**config.mk**
```make
export PLATFORM = asap7
export DESIGN_NAME = cmp_seq_unit
export DESIGN_NICKNAME = d
export VERILOG_FILES = /design/src/rtl/cmp_pkg.sv /design/src/rtl/chunk_cmp.sv /design/src/rtl/cmp_seq_unit.sv
export SDC_FILE = /design/constraint.sdc
export NUM_CORES = 1
export LEC_CHECK = 0
export ABC_AREA = 0
export BUFFER_PORTS_ARGS = -buffer_cell BUFx3_ASAP7_75t_R
export CAP_MARGIN = 20
export CORE_ASPECT_RATIO = 0.7
export CORE_MARGIN = 0.5
export CORE_UTILIZATION = 49
export CORNER = BC
export CTS_CLUSTER_SIZE = 12
export DETAILED_ROUTE_END_ITERATION = 12
export PLACE_DENSITY_LB_ADDON = 0.1
export SKIP_CTS_REPAIR_TIMING = 1
export SYNTH_ARGS = -nofsm -noshare
export SYNTH_HDL_FRONTEND = slang
export SYNTH_HIERARCHICAL = 1
export SYNTH_MINIMUM_KEEP_SIZE = 0
export SYNTH_SLANG_ARGS = --single-unit
```
**constraint.sdc**
```tcl
# times in ps, capacitances in fF
create_clock -name clk -period 410 [get_ports clk]
set_clock_uncertainty 20 [all_clocks]
set_input_delay 20.5 -clock clk [delete_from_list [all_inputs] [get_ports clk]]
set_output_delay 20.5 -clock clk [all_outputs]
set_load 1 [all_outputs]
```
**src/rtl/cmp_pkg.sv**
```systemverilog
// cmp_pkg: compare-mode constants, FSM encoding and mode helpers shared by the serial comparator
package cmp_pkg;
  localparam logic [2:0] CMP_EQ  = 3'd0;
  localparam logic [2:0] CMP_NE  = 3'd1;
  localparam logic [2:0] CMP_LT  = 3'd2;
  localparam logic [2:0] CMP_LTU = 3'd3;
  localparam logic [2:0] CMP_GE  = 3'd4;
  localparam logic [2:0] CMP_GEU = 3'd5;
  typedef enum logic [1:0] {IDLE = 2'd0, SCAN = 2'd1, DONE = 2'd2} state_e;
  function automatic logic is_signed(input logic [2:0] m);
    return (m == CMP_LT) || (m == CMP_GE);
  endfunction
  function automatic logic mode_result(input logic [2:0] m, input logic eq, input logic lt);
    return m == CMP_EQ ? eq :
           m == CMP_NE ? !eq :
           (m == CMP_LT || m == CMP_LTU) ? lt :
           (m == CMP_GE || m == CMP_GEU) ? !lt : 1'b0;
  endfunction
endpackage

```
**src/rtl/chunk_cmp.sv**
```systemverilog
// chunk_cmp: one CHUNK-bit slice compare; flip_sign turns the unsigned compare into a signed one
module chunk_cmp #(
  parameter int CHUNK = 4
) (
  input  logic [CHUNK-1:0] a,
  input  logic [CHUNK-1:0] b,
  input  logic             flip_sign,
  output logic             eq,
  output logic             lt
);
  localparam logic [CHUNK-1:0] MSB = CHUNK'(1) << (CHUNK - 1);
  logic [CHUNK-1:0] a_x, b_x;
  always_comb begin
    a_x = flip_sign ? a ^ MSB : a;
    b_x = flip_sign ? b ^ MSB : b;
    eq  = a == b;
    lt  = a_x < b_x;
  end
endmodule

```
**src/rtl/cmp_seq_unit.sv**
```systemverilog
// cmp_seq_unit: serial MSB-first operand comparator with valid/ready handshakes on both sides
module cmp_seq_unit
  import cmp_pkg::*;
#(
  parameter int WIDTH      = 16,
  parameter int CHUNK      = 4,
  parameter int EARLY_EXIT = 1
) (
  input  logic             clk,
  input  logic             rst_n,
  input  logic             in_valid,
  output logic             in_ready,
  input  logic [WIDTH-1:0] ina,
  input  logic [WIDTH-1:0] inb,
  input  logic [2:0]       mode,
  output logic             out_valid,
  input  logic             out_ready,
  output logic             result,
  output logic             a_eq_b,
  output logic             a_lt_b
);
  localparam int NCHUNK = WIDTH / CHUNK;
  localparam int IW = NCHUNK > 1 ? $clog2(NCHUNK) : 1;
  localparam logic [IW-1:0] TOP = IW'(NCHUNK - 1);
  state_e state_q, state_d;
  logic [WIDTH-1:0] a_q, a_d, b_q, b_d;
  logic [2:0] mode_q, mode_d;
  logic [IW-1:0] idx_q, idx_d;
  logic decided_q, decided_d, eq_q, eq_d, lt_q, lt_d, result_q, result_d;
  logic [CHUNK-1:0] a_ch, b_ch;
  logic c_eq, c_lt, accept, last, upd_diff, upd_eq;
  assign a_ch = a_q[int'(idx_q)*CHUNK +: CHUNK];
  assign b_ch = b_q[int'(idx_q)*CHUNK +: CHUNK];
  chunk_cmp #(.CHUNK(CHUNK)) u_cmp (
    .a         (a_ch),
    .b         (b_ch),
    .flip_sign (is_signed(mode_q) && idx_q == TOP),
    .eq        (c_eq),
    .lt        (c_lt)
  );
  assign accept = in_valid && state_q == IDLE;
  assign last   = idx_q == '0 || (EARLY_EXIT != 0 && !c_eq);
  always_ff @(posedge clk or negedge rst_n)
    if (!rst_n) state_q <= IDLE;
    else        state_q <= state_d;
  always_comb
    state_d = state_q == IDLE ? (in_valid ? SCAN : IDLE) :
              state_q == SCAN ? (last ? DONE : SCAN) :
              state_q == DONE ? (out_ready ? IDLE : DONE) : IDLE;
  always_comb begin
    in_ready  = state_q == IDLE;
    out_valid = state_q == DONE;
    result    = result_q;
    a_eq_b    = eq_q;
    a_lt_b    = lt_q;
  end
  // The first differing chunk decides; later chunks never override it
  always_comb begin
    upd_diff  = state_q == SCAN && !decided_q && !c_eq;
    upd_eq    = state_q == SCAN && !decided_q && c_eq && idx_q == '0;
    a_d       = accept ? ina : a_q;
    b_d       = accept ? inb : b_q;
    mode_d    = accept ? mode : mode_q;
    idx_d     = accept ? TOP : (state_q == SCAN && !last) ? idx_q - IW'(1) : idx_q;
    decided_d = accept ? 1'b0 : (state_q == SCAN && !c_eq) ? 1'b1 : decided_q;
    eq_d      = upd_diff ? 1'b0 : upd_eq ? 1'b1 : eq_q;
    lt_d      = upd_diff ? c_lt : upd_eq ? 1'b0 : lt_q;
    result_d  = state_q == SCAN ? mode_result(mode_q, eq_d, lt_d) : result_q;
  end
  always_ff @(posedge clk or negedge rst_n)
    if (!rst_n) begin
      a_q       <= '0;
      b_q       <= '0;
      mode_q    <= '0;
      idx_q     <= '0;
      decided_q <= 1'b0;
      eq_q      <= 1'b0;
      lt_q      <= 1'b0;
      result_q  <= 1'b0;
    end else begin
      a_q       <= a_d;
      b_q       <= b_d;
      mode_q    <= mode_d;
      idx_q     <= idx_d;
      decided_q <= decided_d;
      eq_q      <= eq_d;
      lt_q      <= lt_d;
      result_q  <= result_d;
    end
endmodule
```
**asap7_excerpts/config.mk**
```make
# Excerpt of asap7/config.mk
# The design's config.mk overrides what is set with ?=.
export DONT_USE_CELLS          = *x1p*_ASAP7* *xp*_ASAP7*
export DONT_USE_CELLS          += SDF* ICG*
export IO_PLACER_H             ?= M4
export IO_PLACER_V             ?= M5
export PLACE_DENSITY ?= 0.60
export MIN_ROUTING_LAYER       ?= M2
export MIN_CLK_ROUTING_LAYER   ?= M4
export MAX_ROUTING_LAYER       ?= M7
```
**asap7_excerpts/tech.lef**
```lef
# Excerpt of asap7/lef/asap7_tech_1x_201209.lef
LAYER M1
  TYPE ROUTING ;
  DIRECTION VERTICAL ;
  PITCH 0.036 ;
  WIDTH 0.018 ;
END M1
LAYER M2
  TYPE ROUTING ;
  DIRECTION HORIZONTAL ;
  WIDTH 0.018 ;
  PITCH 0.045 0.036 ;
END M2
LAYER M3
  TYPE ROUTING ;
  DIRECTION VERTICAL ;
  PITCH 0.036 ;
  WIDTH 0.018 ;
END M3
LAYER M4
  TYPE ROUTING ;
  DIRECTION HORIZONTAL ;
  PITCH 0.048 ;
  WIDTH 0.024 ;
END M4
LAYER M5
  TYPE ROUTING ;
  DIRECTION VERTICAL ;
  PITCH 0.048 ;
  WIDTH 0.024 ;
END M5
LAYER M6
  TYPE ROUTING ;
  DIRECTION HORIZONTAL ;
  PITCH 0.064 ;
  WIDTH 0.032 ;
END M6
LAYER M7
  TYPE ROUTING ;
  DIRECTION VERTICAL ;
  PITCH 0.064 ;
  WIDTH 0.032 ;
  TYPE ROUTING ;
  DIRECTION VERTICAL ;
END M7
# Excerpt of asap7/lef/asap7sc7p5t_28_R_1x_220121a.lef
SITE asap7sc7p5t
  CLASS CORE ;
  SIZE 0.054 BY 0.270 ;
END asap7sc7p5t
```
**asap7_excerpts/setRC.tcl**
```tcl
# Excerpt of asap7/setRC.tcl
# kohm/um and fF/um, for estimates until the routed wires are extracted.
set_layer_rc -layer M2 -resistance 4.62311E-02 -capacitance 1.84542E-01
set_layer_rc -layer M3 -resistance 3.63251E-02 -capacitance 1.53955E-01
set_layer_rc -layer M4 -resistance 2.03083E-02 -capacitance 1.89434E-01
set_layer_rc -layer M5 -resistance 1.93005E-02 -capacitance 1.71593E-01
set_layer_rc -layer M6 -resistance 1.18619E-02 -capacitance 1.76146E-01
set_layer_rc -layer M7 -resistance 1.25311E-02 -capacitance 1.47030E-01
set_wire_rc -signal -resistance 3.23151E-02 -capacitance 1.73323E-01
set_wire_rc -clock -resistance 5.13971E-02 -capacitance 1.44549E-01
```
**asap7_excerpts/cells.lib**
```liberty
/* Excerpt of the cell library that the flow read, with its values unchanged. Cells: for some kinds
   of gate, the type with the most instances after synthesis of run 1. Some cells of the worst setup
   path after synthesis of run 1 are included. Delay tables are given for some arcs of that path,
   cut to the rows and columns near its slews and loads. Where several tables fit an arc's edges,
   the slowest sets its delay; tables that set no delay on this path are left out. All files have
   the units and conditions of the first. Everything else is left out. */
/* asap7/lib/NLDM/asap7sc7p5t_AO_RVT_FF_nldm_211120.lib.gz */
library (asap7sc7p5t_AO_RVT_FF_nldm_211120) {
  delay_model : table_lookup;
  capacitive_load_unit (1,ff);
  leakage_power_unit : "1pW";
  time_unit : "1ps";
  voltage_unit : "1V";
  nom_temperature : 0;
  nom_voltage : 0.77;
  operating_conditions (PVT_0P77V_0C) {
    process : 1;
    temperature : 0;
    voltage : 0.77;
  }
  lu_table_template (delay_template_7x7_x1) {
    variable_1 : input_net_transition;
    variable_2 : total_output_net_capacitance;
  }
  cell (AO21x1_ASAP7_75t_R) {
    area : 0.08748;
    leakage_power () {
      value : 82.0151;
    }
    pin (Y) {
      direction : output;
      function : "(A1 * A2) + (B)";
      timing () {
        related_pin : "B";
        timing_sense : positive_unate;
        timing_type : combinational;
        when : "(!A1 * A2)";
        cell_fall (delay_template_7x7_x1) {
          index_1 ("5, 10");
          index_2 ("1.44, 2.88, 5.76");
          values ( \
            "17.1689, 20.9613, 27.8794", \
            "18.2854, 22.0666, 28.9953" \
          );
        }
      }
    }
    pin (A1) {
      direction : input;
      capacitance : 0.620008;
    }
    pin (A2) {
      direction : input;
      capacitance : 0.634173;
    }
    pin (B) {
      direction : input;
      capacitance : 0.634463;
    }
  }
}
/* asap7/lib/NLDM/asap7sc7p5t_INVBUF_RVT_FF_nldm_220122.lib.gz */
library (asap7sc7p5t_INVBUF_RVT_FF_nldm_211120) {
  lu_table_template (delay_template_7x7_x1) {
    variable_1 : input_net_transition;
    variable_2 : total_output_net_capacitance;
  }
  cell (BUFx2_ASAP7_75t_R) {
    area : 0.0729;
    pin (Y) {
      direction : output;
      function : "A";
      timing () {
        related_pin : "A";
        timing_sense : positive_unate;
        timing_type : combinational;
        cell_rise (delay_template_7x7_x1) {
          index_1 ("20, 40");
          index_2 ("5.76, 11.52, 23.04");
          values ( \
            "23.4934, 31.2509, 46.5124", \
            "27.2907, 35.1222, 50.3904" \
          );
        }
      }
    }
    pin (A) {
      direction : input;
      capacitance : 0.577042;
    }
  }
  cell (INVx1_ASAP7_75t_R) {
    area : 0.04374;
    leakage_power () {
      value : 32.6162;
    }
    pin (Y) {
      direction : output;
      function : "!A";
    }
    pin (A) {
      direction : input;
      capacitance : 0.683716;
    }
  }
}
/* asap7/lib/NLDM/asap7sc7p5t_OA_RVT_FF_nldm_211120.lib.gz */
library (asap7sc7p5t_OA_RVT_FF_nldm_211120) {
  lu_table_template (delay_template_7x7_x1) {
    variable_1 : input_net_transition;
    variable_2 : total_output_net_capacitance;
  }
  cell (OA211x2_ASAP7_75t_R) {
    area : 0.11664;
    pin (Y) {
      direction : output;
      function : "(A1 * B * C) + (A2 * B * C)";
      timing () {
        related_pin : "B";
        timing_sense : positive_unate;
        timing_type : combinational;
        when : "(A1 * A2 * C)";
        cell_fall (delay_template_7x7_x1) {
          index_1 ("5, 10, 20");
          index_2 ("1.44, 2.88, 5.76");
          values ( \
            "25.5709, 28.4498, 33.0229", \
            "27.1545, 30.0301, 34.6137", \
            "30.2822, 33.1619, 37.7473" \
          );
        }
      }
    }
    pin (A1) {
      direction : input;
      capacitance : 0.541166;
    }
    pin (A2) {
      direction : input;
      capacitance : 0.570419;
    }
    pin (B) {
      direction : input;
      capacitance : 0.437017;
    }
    pin (C) {
      direction : input;
      capacitance : 0.447261;
    }
  }
}
/* asap7/lib/NLDM/asap7sc7p5t_SIMPLE_RVT_FF_nldm_211120.lib.gz */
library (asap7sc7p5t_SIMPLE_RVT_FF_nldm_250407) {
  lu_table_template (delay_template_7x7) {
    variable_1 : input_net_transition;
    variable_2 : total_output_net_capacitance;
  }
  cell (AND2x2_ASAP7_75t_R) {
    area : 0.08748;
    cell_leakage_power : 91.3895;
    leakage_power () {
      value : 91.3895;
    }
    pin (Y) {
      direction : output;
      function : "(A * B)";
    }
    pin (A) {
      direction : input;
      capacitance : 0.565527;
    }
    pin (B) {
      direction : input;
      capacitance : 0.577011;
    }
  }
  cell (AND4x1_ASAP7_75t_R) {
    area : 0.10206;
    pin (Y) {
      direction : output;
      function : "(A * B * C * D)";
      timing () {
        related_pin : "D";
        timing_sense : positive_unate;
        timing_type : combinational;
        cell_rise (delay_template_7x7) {
          index_1 ("10, 20");
          index_2 ("0.72, 1.44");
          values ( \
            "22.1376, 25.022", \
            "23.1777, 26.0617" \
          );
        }
      }
    }
    pin (A) {
      direction : input;
      capacitance : 0.65759;
    }
    pin (B) {
      direction : input;
      capacitance : 0.613859;
    }
    pin (C) {
      direction : input;
      capacitance : 0.612111;
    }
    pin (D) {
      direction : input;
      capacitance : 0.630056;
    }
  }
  cell (NAND2x1_ASAP7_75t_R) {
    area : 0.08748;
    pin (Y) {
      direction : output;
      function : "(!A) + (!B)";
      timing () {
        related_pin : "B";
        timing_sense : negative_unate;
        timing_type : combinational;
        cell_fall (delay_template_7x7) {
          index_1 ("20, 40, 80");
          index_2 ("0.72, 1.44");
          values ( \
            "7.52647, 9.95867", \
            "9.01385, 12.2779", \
            "10.4924, 14.7092" \
          );
        }
      }
    }
    pin (A) {
      direction : input;
      capacitance : 1.07898;
    }
    pin (B) {
      direction : input;
      capacitance : 1.08055;
    }
  }
  cell (NOR2x1_ASAP7_75t_R) {
    area : 0.08748;
    cell_leakage_power : 45.8729;
    leakage_power () {
      value : 45.8729;
    }
    pin (Y) {
      direction : output;
      function : "(!A * !B)";
    }
    pin (A) {
      direction : input;
      capacitance : 1.08944;
    }
    pin (B) {
      direction : input;
      capacitance : 1.10419;
    }
  }
  cell (XOR2x1_ASAP7_75t_R) {
    area : 0.17496;
    pin (Y) {
      direction : output;
      function : "(A * !B) + (!A * B)";
      timing () {
        related_pin : "B";
        timing_sense : positive_unate;
        timing_type : combinational;
        when : "!A";
        cell_rise (delay_template_7x7) {
          index_1 ("5, 10, 20, 40");
          index_2 ("0.72, 1.44");
          values ( \
            "13.5361, 15.4472", \
            "14.7802, 16.7074", \
            "16.7028, 18.7044", \
            "19.6192, 21.6052" \
          );
        }
      }
    }
    pin (A) {
      direction : input;
      capacitance : 1.70045;
    }
    pin (B) {
      direction : input;
      capacitance : 1.69692;
    }
  }
}
/* asap7/lib/NLDM/asap7sc7p5t_SEQ_RVT_FF_nldm_220123.lib */
library (asap7sc7p5t_SEQ_RVT_FF_nldm_220123) {
  lu_table_template (delay_template_7x7) {
    variable_1 : input_net_transition;
    variable_2 : total_output_net_capacitance;
  }
  cell (DFFASRHQNx1_ASAP7_75t_R) {
    area : 0.37908;
    leakage_power () {
      value : 190.671;
    }
    pin (QN) {
      direction : output;
      function : "IQN";
      timing () {
        related_pin : "CLK";
        timing_sense : non_unate;
        timing_type : rising_edge;
        cell_rise (delay_template_7x7) {
          index_1 ("5, 10");
          index_2 ("2.88, 5.76");
          values ( \
            "46.3054, 55.9834", \
            "47.8334, 57.5094" \
          );
        }
      }
    }
    pin (CLK) {
      direction : input;
      capacitance : 0.503152;
    }
    pin (D) {
      direction : input;
      capacitance : 0.623429;
    }
    pin (RESETN) {
      direction : input;
      capacitance : 0.802909;
    }
    pin (SETN) {
      direction : input;
      capacitance : 1.16446;
    }
    ff (IQN,IQNN) {
      clear : "!SETN";
      clocked_on : "CLK";
      next_state : "!D";
      preset : "!RESETN";
    }
  }
}
```
The excerpt's cells in the synthesized netlist of run 1:

Cells by type
* AO21x1: count 46, area of all instances 4.024 um^2
* DFFASRHQNx1: count 43, area of all instances 16.300 um^2
* NOR2x1: count 25, area of all instances 2.187 um^2
* INVx1: count 19, area of all instances 0.831 um^2
* AND2x2: count 14, area of all instances 1.225 um^2
* NAND2x1: count 13, area of all instances 1.137 um^2
* BUFx2: count 10, area of all instances 0.729 um^2
* OA211x2: count 8, area of all instances 0.933 um^2
* AND4x1: count 3, area of all instances 0.306 um^2
* XOR2x1: count 1, area of all instances 0.175 um^2
* other types (22): count 51, area of all instances 5.745 um^2
* total: count 233, area of all instances 33.592 um^2

Worst setup path after synthesis of run 1, arc by arc:

No wires, ideal clock.

* path kind: register to register
* clock arrival at the launching flip-flop: 0.0 ps

Arc by arc
* DFFASRHQNx1: arc CLK to QN, transitions rise to rise, input slew 0.0 ps, load 2.92 fF, cell delay 44.9 ps, output arrival 44.9 ps
* BUFx2: arc A to Y, transitions rise to rise, input slew 27.7 ps, load 6.74 fF, cell delay 26.3 ps, output arrival 71.2 ps
* BUFx2: arc A to Y, transitions rise to rise, input slew 23.2 ps, load 9.80 fF, cell delay 29.6 ps, output arrival 100.8 ps
* NAND2x1: arc B to Y, transitions rise to fall, input slew 32.0 ps, load 0.43 fF, cell delay 7.2 ps, output arrival 108.0 ps
* OA211x2: arc B to Y, transitions fall to fall, input slew 9.7 ps, load 0.63 fF, cell delay 25.5 ps, output arrival 133.5 ps
* AO21x1: arc B to Y, transitions fall to fall, input slew 9.2 ps, load 4.71 fF, cell delay 26.3 ps, output arrival 159.7 ps
* XNOR2x2: arc B to Y, transitions fall to rise, input slew 25.8 ps, load 1.69 fF, cell delay 25.8 ps, output arrival 185.6 ps
* AND4x1: arc C to Y, transitions rise to rise, input slew 10.1 ps, load 3.84 fF, cell delay 32.5 ps, output arrival 218.1 ps
* OR4x1: arc D to Y, transitions rise to rise, input slew 28.4 ps, load 1.21 fF, cell delay 18.1 ps, output arrival 236.2 ps
* OA21x2: arc B to Y, transitions rise to rise, input slew 10.4 ps, load 2.32 fF, cell delay 18.8 ps, output arrival 255.0 ps
* XOR2x1: arc B to Y, transitions rise to rise, input slew 11.3 ps, load 0.63 fF, cell delay 14.8 ps, output arrival 269.8 ps
* AND4x1: arc D to Y, transitions rise to rise, input slew 13.5 ps, load 1.06 fF, cell delay 23.9 ps, output arrival 293.6 ps
* AOI211x1: arc C to Y, transitions rise to fall, input slew 12.8 ps, load 0.62 fF, cell delay 7.6 ps, output arrival 301.2 ps

* arrival: 301.2 ps
* required time: 381.6 ps
* slack: 80.4 ps

==> impl_metrics.yaml, run 1 <==
setup_path:
  worstPathRequired_ps: 425
  startpoint_type: "flip-flop"
  worst_ep_arrival_time_ps: 345
  cpMostUsedCell: "AND4x1"
  crit_fanout: 11
  crit_path_end_kind: "flip-flop"
  reg2reg_depth: 10
  cp_slowest_cell: "DFFASRHQNx1"
  crit_path_cell_trace: "INVx3 -> OA211x2 -> AO21x1 -> XNOR2x2 -> AND4x1 -> OR4x1 -> OA21x2 -> XOR2x1 -> AND4x1 -> AOI211x1"
  max_stage_delay_ps: 75
  critical_path_class: "reg2reg"
synth:
  netlist.area_leader.share_pct: 48.5
  synth_cells: 233
  yosys-top-cells-area: "DFFASRHQNx1 49%, AO21x1 12%, NOR2x1 6.5%, AND2x2 3.6%, NAND2x1 3.4%"
  ys_async_sr_fraction_pct: 100
  avgSynthCellArea_um2: 0.144
  yosysSeqAreaShare_pct: 48.5
  yosys.area.top_type: "DFFASRHQNx1"
  synth_flop_cell: "DFFASRHQNx1"
  yosysUniqueCellTypes: 32
  yosysWarnings: 33
  synthMostInstantiatedCell: "AO21x1"
  ys_seq_elements: 43
  synth_commonest_cells: "46 x AO21x1, 43 x DFFASRHQNx1, 25 x NOR2x1"
  synth_area_um2: 33.6
pwr:
  power_density_nw_per_um2: 20800
  total_power_w: 0.000997
  ir_worst_vdd_v: 0.00916
  p_leak_nw: 24.3
clock_tree:
  cts_max_path_buffers: 2
  cts_tree: "done"
  h-tree-depth: 2
  clkSinkCount: 43
  cts.clk_slew.worst_paths_ps: 32
  cts_buffers: 5
  clk_latency_ps: 42
  root_buffer: "BUFx2"
floorplan:
  row_count: 25
  die_x_um: 10.9
  core_area_um2: 66.3
  fp.dieH_um: 7.93
  dieArea_um2: 86.4
  io_pins: 44
  initial_utilization_pct: 50.6
layout:
  fin_cells: 469
  layout-drive-gt1-share_pct: 48.9
  fillers: 345
  nNetsFinal: 457
  area_growth_pct: 42.9
  diodes: 0
global_route:
  grt_pass1_wl_um: 972
  grt_max_degree: 60
  first_global_vias: 2210
  grt.total_usage_pct: 9.04
  overflow: 0
detailed_routing:
  m3WireLength_um: 310
  wl_per_cell_um: 1.41
  drc: 0
  wl_m2_um: 272
  drt_iter0_drc: 67
  detail-route-antenna-nets: 0
  route.m4.wl_um: 63
  dr_total_vias: 2726
  drt_pass1_iterations: 3
  top_layer_used: "M5"
  drt-total-wl_um: 662
  vias_per_cell: 5.81
timing:
  whs_ps: -5.80
  period_needed_ps: 331
  setup_violations: 0
  drv_slew: 0
  rsz0062_at_grt: "false"
  fmax_ghz: 3.02
  final_hold_viol_count: 7
  relSlewSlack_pct: 48.1
  setup_ws_ps: 79.3
  tightestPinTransition_ps: 166
  setup_tns_ps: 0
  post-route-period-util_pct: 80.7
place:
  io_buffers: 43
  pre_cts_ws_ps: 86.3
  placed_cells: 360
  hpwl_um: 417
  gp_congestion: 0.530
status:
  violations: "hold timing"
  status: "finished with violations"
job:
  drv_cap: 0
min_path:
  hp-class: "in2async"
sequential cells by signal, indices dropped and copies added (netlist names), 2 cells and up:
| register | flops |
|---|---|
| state_q | 2 |
| a_q | 16 |
| b_q | 16 |
| mode_q | 3 |
| idx_q | 2 |
cells in the final DEF, fill, tap and decap left out, types with 2 or more instances in the layout:
cell type,n
BUFx2,106
AO21x1,46
BUFx3,46
DFFASRHQNx1,43
TIEHIx1,43
NOR2x1,25
INVx1,19
AND2x2,14
NAND2x1,13
OAI21x1,9
OR2x2,8
OA211x2,8
OA21x2,5
XNOR2x2,4
INVx3,3
INVx2,3
AND3x1,3
AND4x1,3
OR3x1,3
INVx4,2
AOI211x1,2
final cells by class:
cell class | instances | area [µm²] | share of cell area, %
multi-input cells | 154 | 15.2 | 31.7
repair buffers | 147 | 11.4 | 23.7
inverters | 24 | 1.17 | 2.43
clock inverters | 3 | 0.233 | 0.486
flip-flops and latches | 43 | 16.3 | 34.0
well taps | 50 | 1.46 | 3.04
tie cells | 43 | 1.88 | 3.92
clock buffers | 5 | 0.365 | 0.759
kinds of logic (layout without fill, tap and decap cells):
group / Yosys count / after routing / synth area share, %
simple gates: 74 / 74 / 20.4
compound gates: 73 / 73 / 21.6
flops: 43 / 43 / 48.5
buf+inv: 35 / 179 / 6.08
xor+xnor: 6 / 6 / 2.91
fa+ha+maj: 1 / 1 / 0.391
other cells: 1 / 43 / 0.130
through the flow:
stage | area, µm² | utilization, %
finish | 48.0 | 72.4
global route | 48.0 | 72.4
CTS | 40.6 | 61.3
detailed placement | 40.0 | 60.4
global placement | 40.0 | 60.4
floorplan | 35.4 | -
critical path, delay by kind of cell (launching register included):
kind	cells	cell delay, ps
buffers and inverters	1	18
and+or+nand+nor	3	78
AOI/OAI and AO/OA	4	87
xor gates and xnor gates	2	42
DFF	1	75
layer usage:
metal | GRT usage, % | up-vias
M4 | 3.08 | 27
M5 | 1.98 | 0
M2 | 23.5 | 1453
M7 | 0 | -
M6 | 0 | 0
M3 | 15.7 | 152
M1 | - | 1094
power by group:
group / total (W) / switching [W] / internal [W]
clock: 0.0000761 / 0.0000550 / 0.0000211
combinational: 0.000594 / 0.000260 / 0.000334
sequential: 0.000327 / 0.0000641 / 0.000262
path summary, 6_finish.rpt:
kind / slack, ps / from / end
max: 79 / idx_q[1] / result
max in group asynchronous: 330 / rst_n / b_q[11]
min reg2reg: 24 / decided_q / decided_q
max reg2reg: 79 / idx_q[1] / result
min: -6 / rst_n / mode_q[1]
min in group clk: -4 / in_valid / idx_q[1]
(Power assumes the default switching activity.)
==> inputs of run 2 (changes only) <==
==> constraint.sdc (replaced) <==
# times in ps, capacitances in fF
create_clock -name clk -period 265 [get_ports clk]
set_clock_uncertainty 20 [all_clocks]
set_input_delay 13.25 -clock clk [delete_from_list [all_inputs] [get_ports clk]]
set_output_delay 13.25 -clock clk [all_outputs]
set_load 1 [all_outputs]
==> impl_metrics.yaml, run 2 (same netlist as run 1, synthesis figures left out) <==
clock_tree:
  clk_latency_ps: 41
  cts_buffers: 5
  cts_max_path_buffers: 2
  cts.clk_slew.worst_paths_ps: 30
  clkSinkCount: 43
  h-tree-depth: 2
  root_buffer: "BUFx2"
  cts_tree: "done"
detailed_routing:
  drt-total-wl_um: 717
  drt_pass1_iterations: 3
  vias_per_cell: 5.83
  drt_iter0_drc: 74
  drc: 0
  wl_per_cell_um: 1.49
  dr_total_vias: 2811
  detail-route-antenna-nets: 0
setup_path:
  rr_startpoint: "idx_q[0]"
  crit_fanout: 18
  startpoint_type: "flip-flop"
  critical_path_class: "reg2reg"
  reg2reg_depth: 11
  worst_ep_arrival_time_ps: 298
  r2r_setup_slack_ps: -26
  crit_path_end_kind: "flip-flop"
  worstPathRequired_ps: 272
  worstReg2RegEnd: "result"
timing:
  relSlewSlack_pct: 54.7
  drv_slew: 0
  period_needed_ps: 291
  tightestPinTransition_ps: 145
  rsz0062_at_grt: "true"
  final_hold_viol_count: 32
  fmax_ghz: 3.43
  whs_ps: -26.6
  setup_ws_ps: -26.4
  post-route-period-util_pct: 110
  setup_tns_ps: -37.3
  setup_violations: 2
pwr:
  p_leak_nw: 26.0
  ir_worst_vdd_v: 0.00984
  power_density_nw_per_um2: 33800
job:
  drv_cap: 0
min_path:
  worst_hold_startpoint: "ina[13]"
  hold_end: "a_q[13]"
  whs_path_depth: 3
  hp-class: "in2reg"
floorplan:
  fp.dieH_um: 7.93
  die_x_um: 10.9
  io_pins: 44
  dieArea_um2: 86.4
  row_count: 25
  core_area_um2: 66.3
  initial_utilization_pct: 50.6
global_route:
  grt_pass1_wl_mm: 1.02
  grt_max_degree: 44
  overflow: 0
  grt.total_usage_pct: 9.40
  first_global_vias: 2138
layout:
  nNetsFinal: 470
  diodes: 0
  layout-drive-gt1-share_pct: 51.2
  most-common-layout-cells: "107 x BUFx2, 57 x BUFx3, 45 x AO21x1"
  fin_util_pct: 74.6
  layout_commonest_cell: "BUFx2"
  area_growth_pct: 47.3
  reg_top3: "a_q x16, b_q x16, mode_q x3"
status:
  status: "finished with violations"
  violations: "hold timing, setup timing"
place:
  gp_congestion: 0.560
  io_buffers: 43
  hpwl_um: 454
## run 2: metal layers
layer / global-route usage (%) / part of all wire, % / routed length [µm] / vias to the layer above
M1: - / - / - / 1120
M2: 25.2 / 41 / 295 / 1534
M3: 15.8 / 49 / 349 / 131
M4: 2.71 / 8.1 / 58 / 26
M5: 2.55 / 1.8 / 13 / 0
M6: 0 / 0 / 0 / 0
M7: 0 / 0 / 0 / -
## run 2: worst max path at each step
stage / cells after the start / startpoint / slack (ps) / endpoint
finish: 11 / idx_q[0] / -26 / result
detailed placement: 11 / idx_q[0] / -19 / result
CTS: 11 / idx_q[0] / -25 / result
global placement: 11 / idx_q[0] / -14 / result
global route: 11 / idx_q[0] / -36 / result
floorplan: 12 / idx_q[0] / -39 / result
## run 2: layout make-up
type / instances / area (µm²)
flip-flops and latches: 43 / 16.3
tie cells: 43 / 1.88
inverters: 24 / 1.18
clock inverters: 1 / 0.0875
multi-input cells: 154 / 15.3
repair buffers: 160 / 12.6
clock buffers: 7 / 0.671
fillers: 340 / 16.9
well taps: 50 / 1.46
## run 2: critical path: stages, from the launching register on
cell	delay, ps
DFFASRHQNx1	49
BUFx6f	22
NAND2x1	8
OA211x2	26
AO21x1	21
XNOR2x2	24
AND4x2	29
OR4x1	14
OR2x2	18
AND3x1	19
AOI211x1	10
AOI211x1	14
## run 2: power breakdown
part | switching, W | internal (W)
registers | 0.0000971 | 0.000406
logic | 0.000436 | 0.000592
clock network | 0.0000821 | 0.0000586
## run 2: stage by stage
| stage | total power (W) | area, µm² | hold WS (ps) | worst slack (ps) | std cells |
|---|---|---|---|---|---|
| 6_report | 0.00167 | 49.5 | -26.6 | -26.4 | 482 |
| 5_1_grt | 0.00172 | 49.5 | -28.5 | -35.6 | 482 |
| 3_5_place_dp | 0.00139 | 41.3 | 7.23 | -19.1 | 373 |
| 2_1_floorplan | 0.00122 | 35.5 | -23.7 | -39.3 | 275 |
| 3_3_place_gp | 0.00139 | 41.3 | 7.01 | -14.4 | 373 |
| 4_1_cts | 0.00153 | 42.1 | -40.0 | -24.7 | 381 |
==> inputs of run 3 (changes only) <==
--- a/config.mk
+++ b/config.mk
@@ -5,7 +5,7 @@
 export SDC_FILE = /design/constraint.sdc
 export NUM_CORES = 1
 export LEC_CHECK = 0
-export ABC_AREA = 0
+export ABC_AREA = 1
 export BUFFER_PORTS_ARGS = -buffer_cell BUFx3_ASAP7_75t_R
 export CAP_MARGIN = 20
 export CORE_ASPECT_RATIO = 0.7
@@ -14,7 +14,7 @@
 export CORNER = BC
 export CTS_CLUSTER_SIZE = 12
 export DETAILED_ROUTE_END_ITERATION = 12
-export PLACE_DENSITY_LB_ADDON = 0.1
+export PLACE_DENSITY = 0.86
 export SKIP_CTS_REPAIR_TIMING = 1
 export SYNTH_ARGS = -nofsm -noshare
 export SYNTH_HDL_FRONTEND = slang
==> impl_metrics.yaml, run 3 <==
detailed_routing:
  detail-route-antenna-nets: 0
  drt-total-wl_um: 734
  drc: 0
  wl_m2_um: 276
  drt_iter0_drc: 78
  m3WireLength_um: 382
  wl_per_cell_um: 1.44
  dr_total_vias: 2865
  drt_pass1_iterations: 3
  route.m4.wl_um: 64
  vias_per_cell: 5.64
setup_path:
  max_stage_delay_ps: 46
  worstPathRequired_ps: 273
  cp_slowest_cell: "DFFASRHQNx1"
  cpMostUsedCell: "OAI21x1"
  crit_path_cell_trace: "BUFx6f -> BUFx12f -> AO21x1 -> AO21x1 -> NAND2x1 -> INVx1 -> NAND2x1 -> AND2x2 -> NAND2x2 -> NOR2x2 -> NAND3x2 -> OAI21x1 -> NAND2x1 -> OAI21x1 -> OAI21x1 -> OAI21x1"
  worst_ep_arrival_time_ps: 294
  startpoint_type: "flip-flop"
  crit_path_end_kind: "flip-flop"
  critical_path_class: "reg2reg"
  startpoint: "idx_q[0]"
  rr_startpoint: "idx_q[0]"
  crit_fanout: 8
place:
  hpwl_um: 463
  gp_congestion: 0.501
  io_buffers: 43
  postPlaceCellArea_um2: 42.9
global_route:
  overflow: 0
  grt_max_degree: 44
  grt.total_usage_pct: 8.86
  grt_pass1_wl_mm: 1.04
  first_global_vias: 2386
synth:
  yosys.area.top_type: "DFFASRHQNx1"
  yosysWarnings: 33
  synth_flop_cell: "DFFASRHQNx1"
  synth_cells: 247
  synthXorXnorAreaFrac_pct: 1.40
  ys_async_sr_fraction_pct: 100
  synth_comb_area_leader: "compound AO/OA/AOI/OAI gates"
  ys_seq_elements: 43
  avgSynthCellArea_um2: 0.144
  synth_compound_area_share_pct: 22.3
  netlist.area_leader.share_pct: 45.9
  synth_commonest_cells: "62 x AO21x1, 43 x DFFASRHQNx1, 41 x NOR2x1"
  yosysUniqueCellTypes: 28
  yosys-top-cells-area: "DFFASRHQNx1 46%, AO21x1 15%, NOR2x1 10%, NAND2x1 4.4%, OAI21x1 3.3%"
  synth-simple-area-share_pct: 22.0
  synthMostInstantiatedCell: "AO21x1"
  yosysSeqAreaShare_pct: 45.9
  synth_area_um2: 35.5
  synth-adder-area-share_pct: 0
timing:
  setup_ws_ps: -20.9
  setup_violations: 7
  final_hold_viol_count: 50
  whs_ps: -37.1
  period_needed_ps: 286
  post-route-period-util_pct: 108
  tightestPinTransition_ps: 155
  relSlewSlack_pct: 51.5
  rsz0062_at_grt: "true"
  fmax_ghz: 3.50
  drv_slew: 0
clock_tree:
  cts_buffers: 5
  clk_latency_ps: 42
  clkSinkCount: 43
  root_buffer: "BUFx2"
  cts_tree: "done"
  cts.clk_slew.worst_paths_ps: 32
  cts_max_path_buffers: 2
  h-tree-depth: 2
floorplan:
  row_count: 26
  dieArea_um2: 90.7
  die_x_um: 11.2
  initial_utilization_pct: 50.1
  core_area_um2: 70.9
  io_pins: 44
  fp.dieH_um: 8.12
layout:
  diodes: 0
  fin_area_um2: 52.1
  layout-drive-gt1-share_pct: 47.1
  area_growth_pct: 46.9
  layout_commonest_cell: "BUFx2"
  reg_top3: "a_q x16, b_q x16, mode_q x3"
  nNetsFinal: 494
  most-common-layout-cells: "106 x BUFx2, 66 x BUFx3, 62 x AO21x1"
min_path:
  hp-class: "in2reg"
  worst_hold_startpoint: "in_valid"
status:
  violations: "hold timing, setup timing"
  status: "finished with violations"
pwr:
  power_density_nw_per_um2: 36800
  ir_worst_vdd_v: 0.0141
  p_leak_nw: 27.1
job:
  drv_cap: 0
-- run 3: path summary, 6_finish.rpt --
path | end | slack, ps | cells past startpoint
max reg2reg | result | -21 | 16
min in group asynchronous | state_q[1] | -8 | 3
min reg2reg | result | 31 | 3
min | state_q[0] | -37 | 2
max in group asynchronous | a_q[6] | 192 | 3
max | result | -21 | 16
-- run 3: per-stage QoR --
stage	cells	util, %	power (W)	TNS [ps]	setup slack (ps)
2_1_floorplan	289	-	0.00140	-28.1	-16.2
4_1_cts	401	61.6	0.00170	-67.8	-22.7
6_report	508	73.6	0.00192	-79.7	-20.9
5_1_grt	508	73.6	0.00198	-139	-28.6
3_3_place_gp	393	60.6	0.00154	-38.7	-13.3
3_5_place_dp	393	60.6	0.00156	-47.8	-18.1
-- run 3: cell families after synthesis --
logic type / Yosys count
AO/OA/AOI/OAI: 84
flip-flops: 43
AND/OR/NAND/NOR: 79
other: 1
XOR/XNOR: 3
buffers and inverters: 37
-- run 3: critical path: cells and delay by family (launching register included) --
| family | cells | cell delay, ps |
|---|---|---|
| and+or+nand+nor | 7 | 87 |
| AOI/OAI and AO/OA | 6 | 76 |
| DFF | 1 | 46 |
| buffers and inverters | 3 | 41 |
-- run 3: cell type report --
| cell class | instances | area (µm²) |
|---|---|---|
| clock buffer | 6 | 0.598 |
| clock inverter | 2 | 0.175 |
| fill | 357 | 18.7 |
| inverter | 24 | 1.22 |
| multi-input combinational | 166 | 16.5 |
| sequential | 43 | 16.3 |
| tap | 52 | 1.52 |
| tie | 43 | 1.88 |
| timing repair buffer | 171 | 13.8 |
| timing repair inverter | 1 | 0.0583 |
-- run 3: power breakdown --
part	total [W]	switching (W)	internal, W
Clock	0.000145	0.0000879	0.0000571
Sequential	0.000513	0.000103	0.000409
Combinational	0.00126	0.000609	0.000653
Total	0.00192	0.000800	0.00112
-- run 3: routing by layer --
metal	global-route usage, %	share of wire [%]	vias to the layer above
M7	0	0	-
M6	0	0	0
M5	1.49	1.5	0
M4	2.65	8.7	18
M3	17.1	52	152
M2	22.1	38	1528
M1	-	-	1167
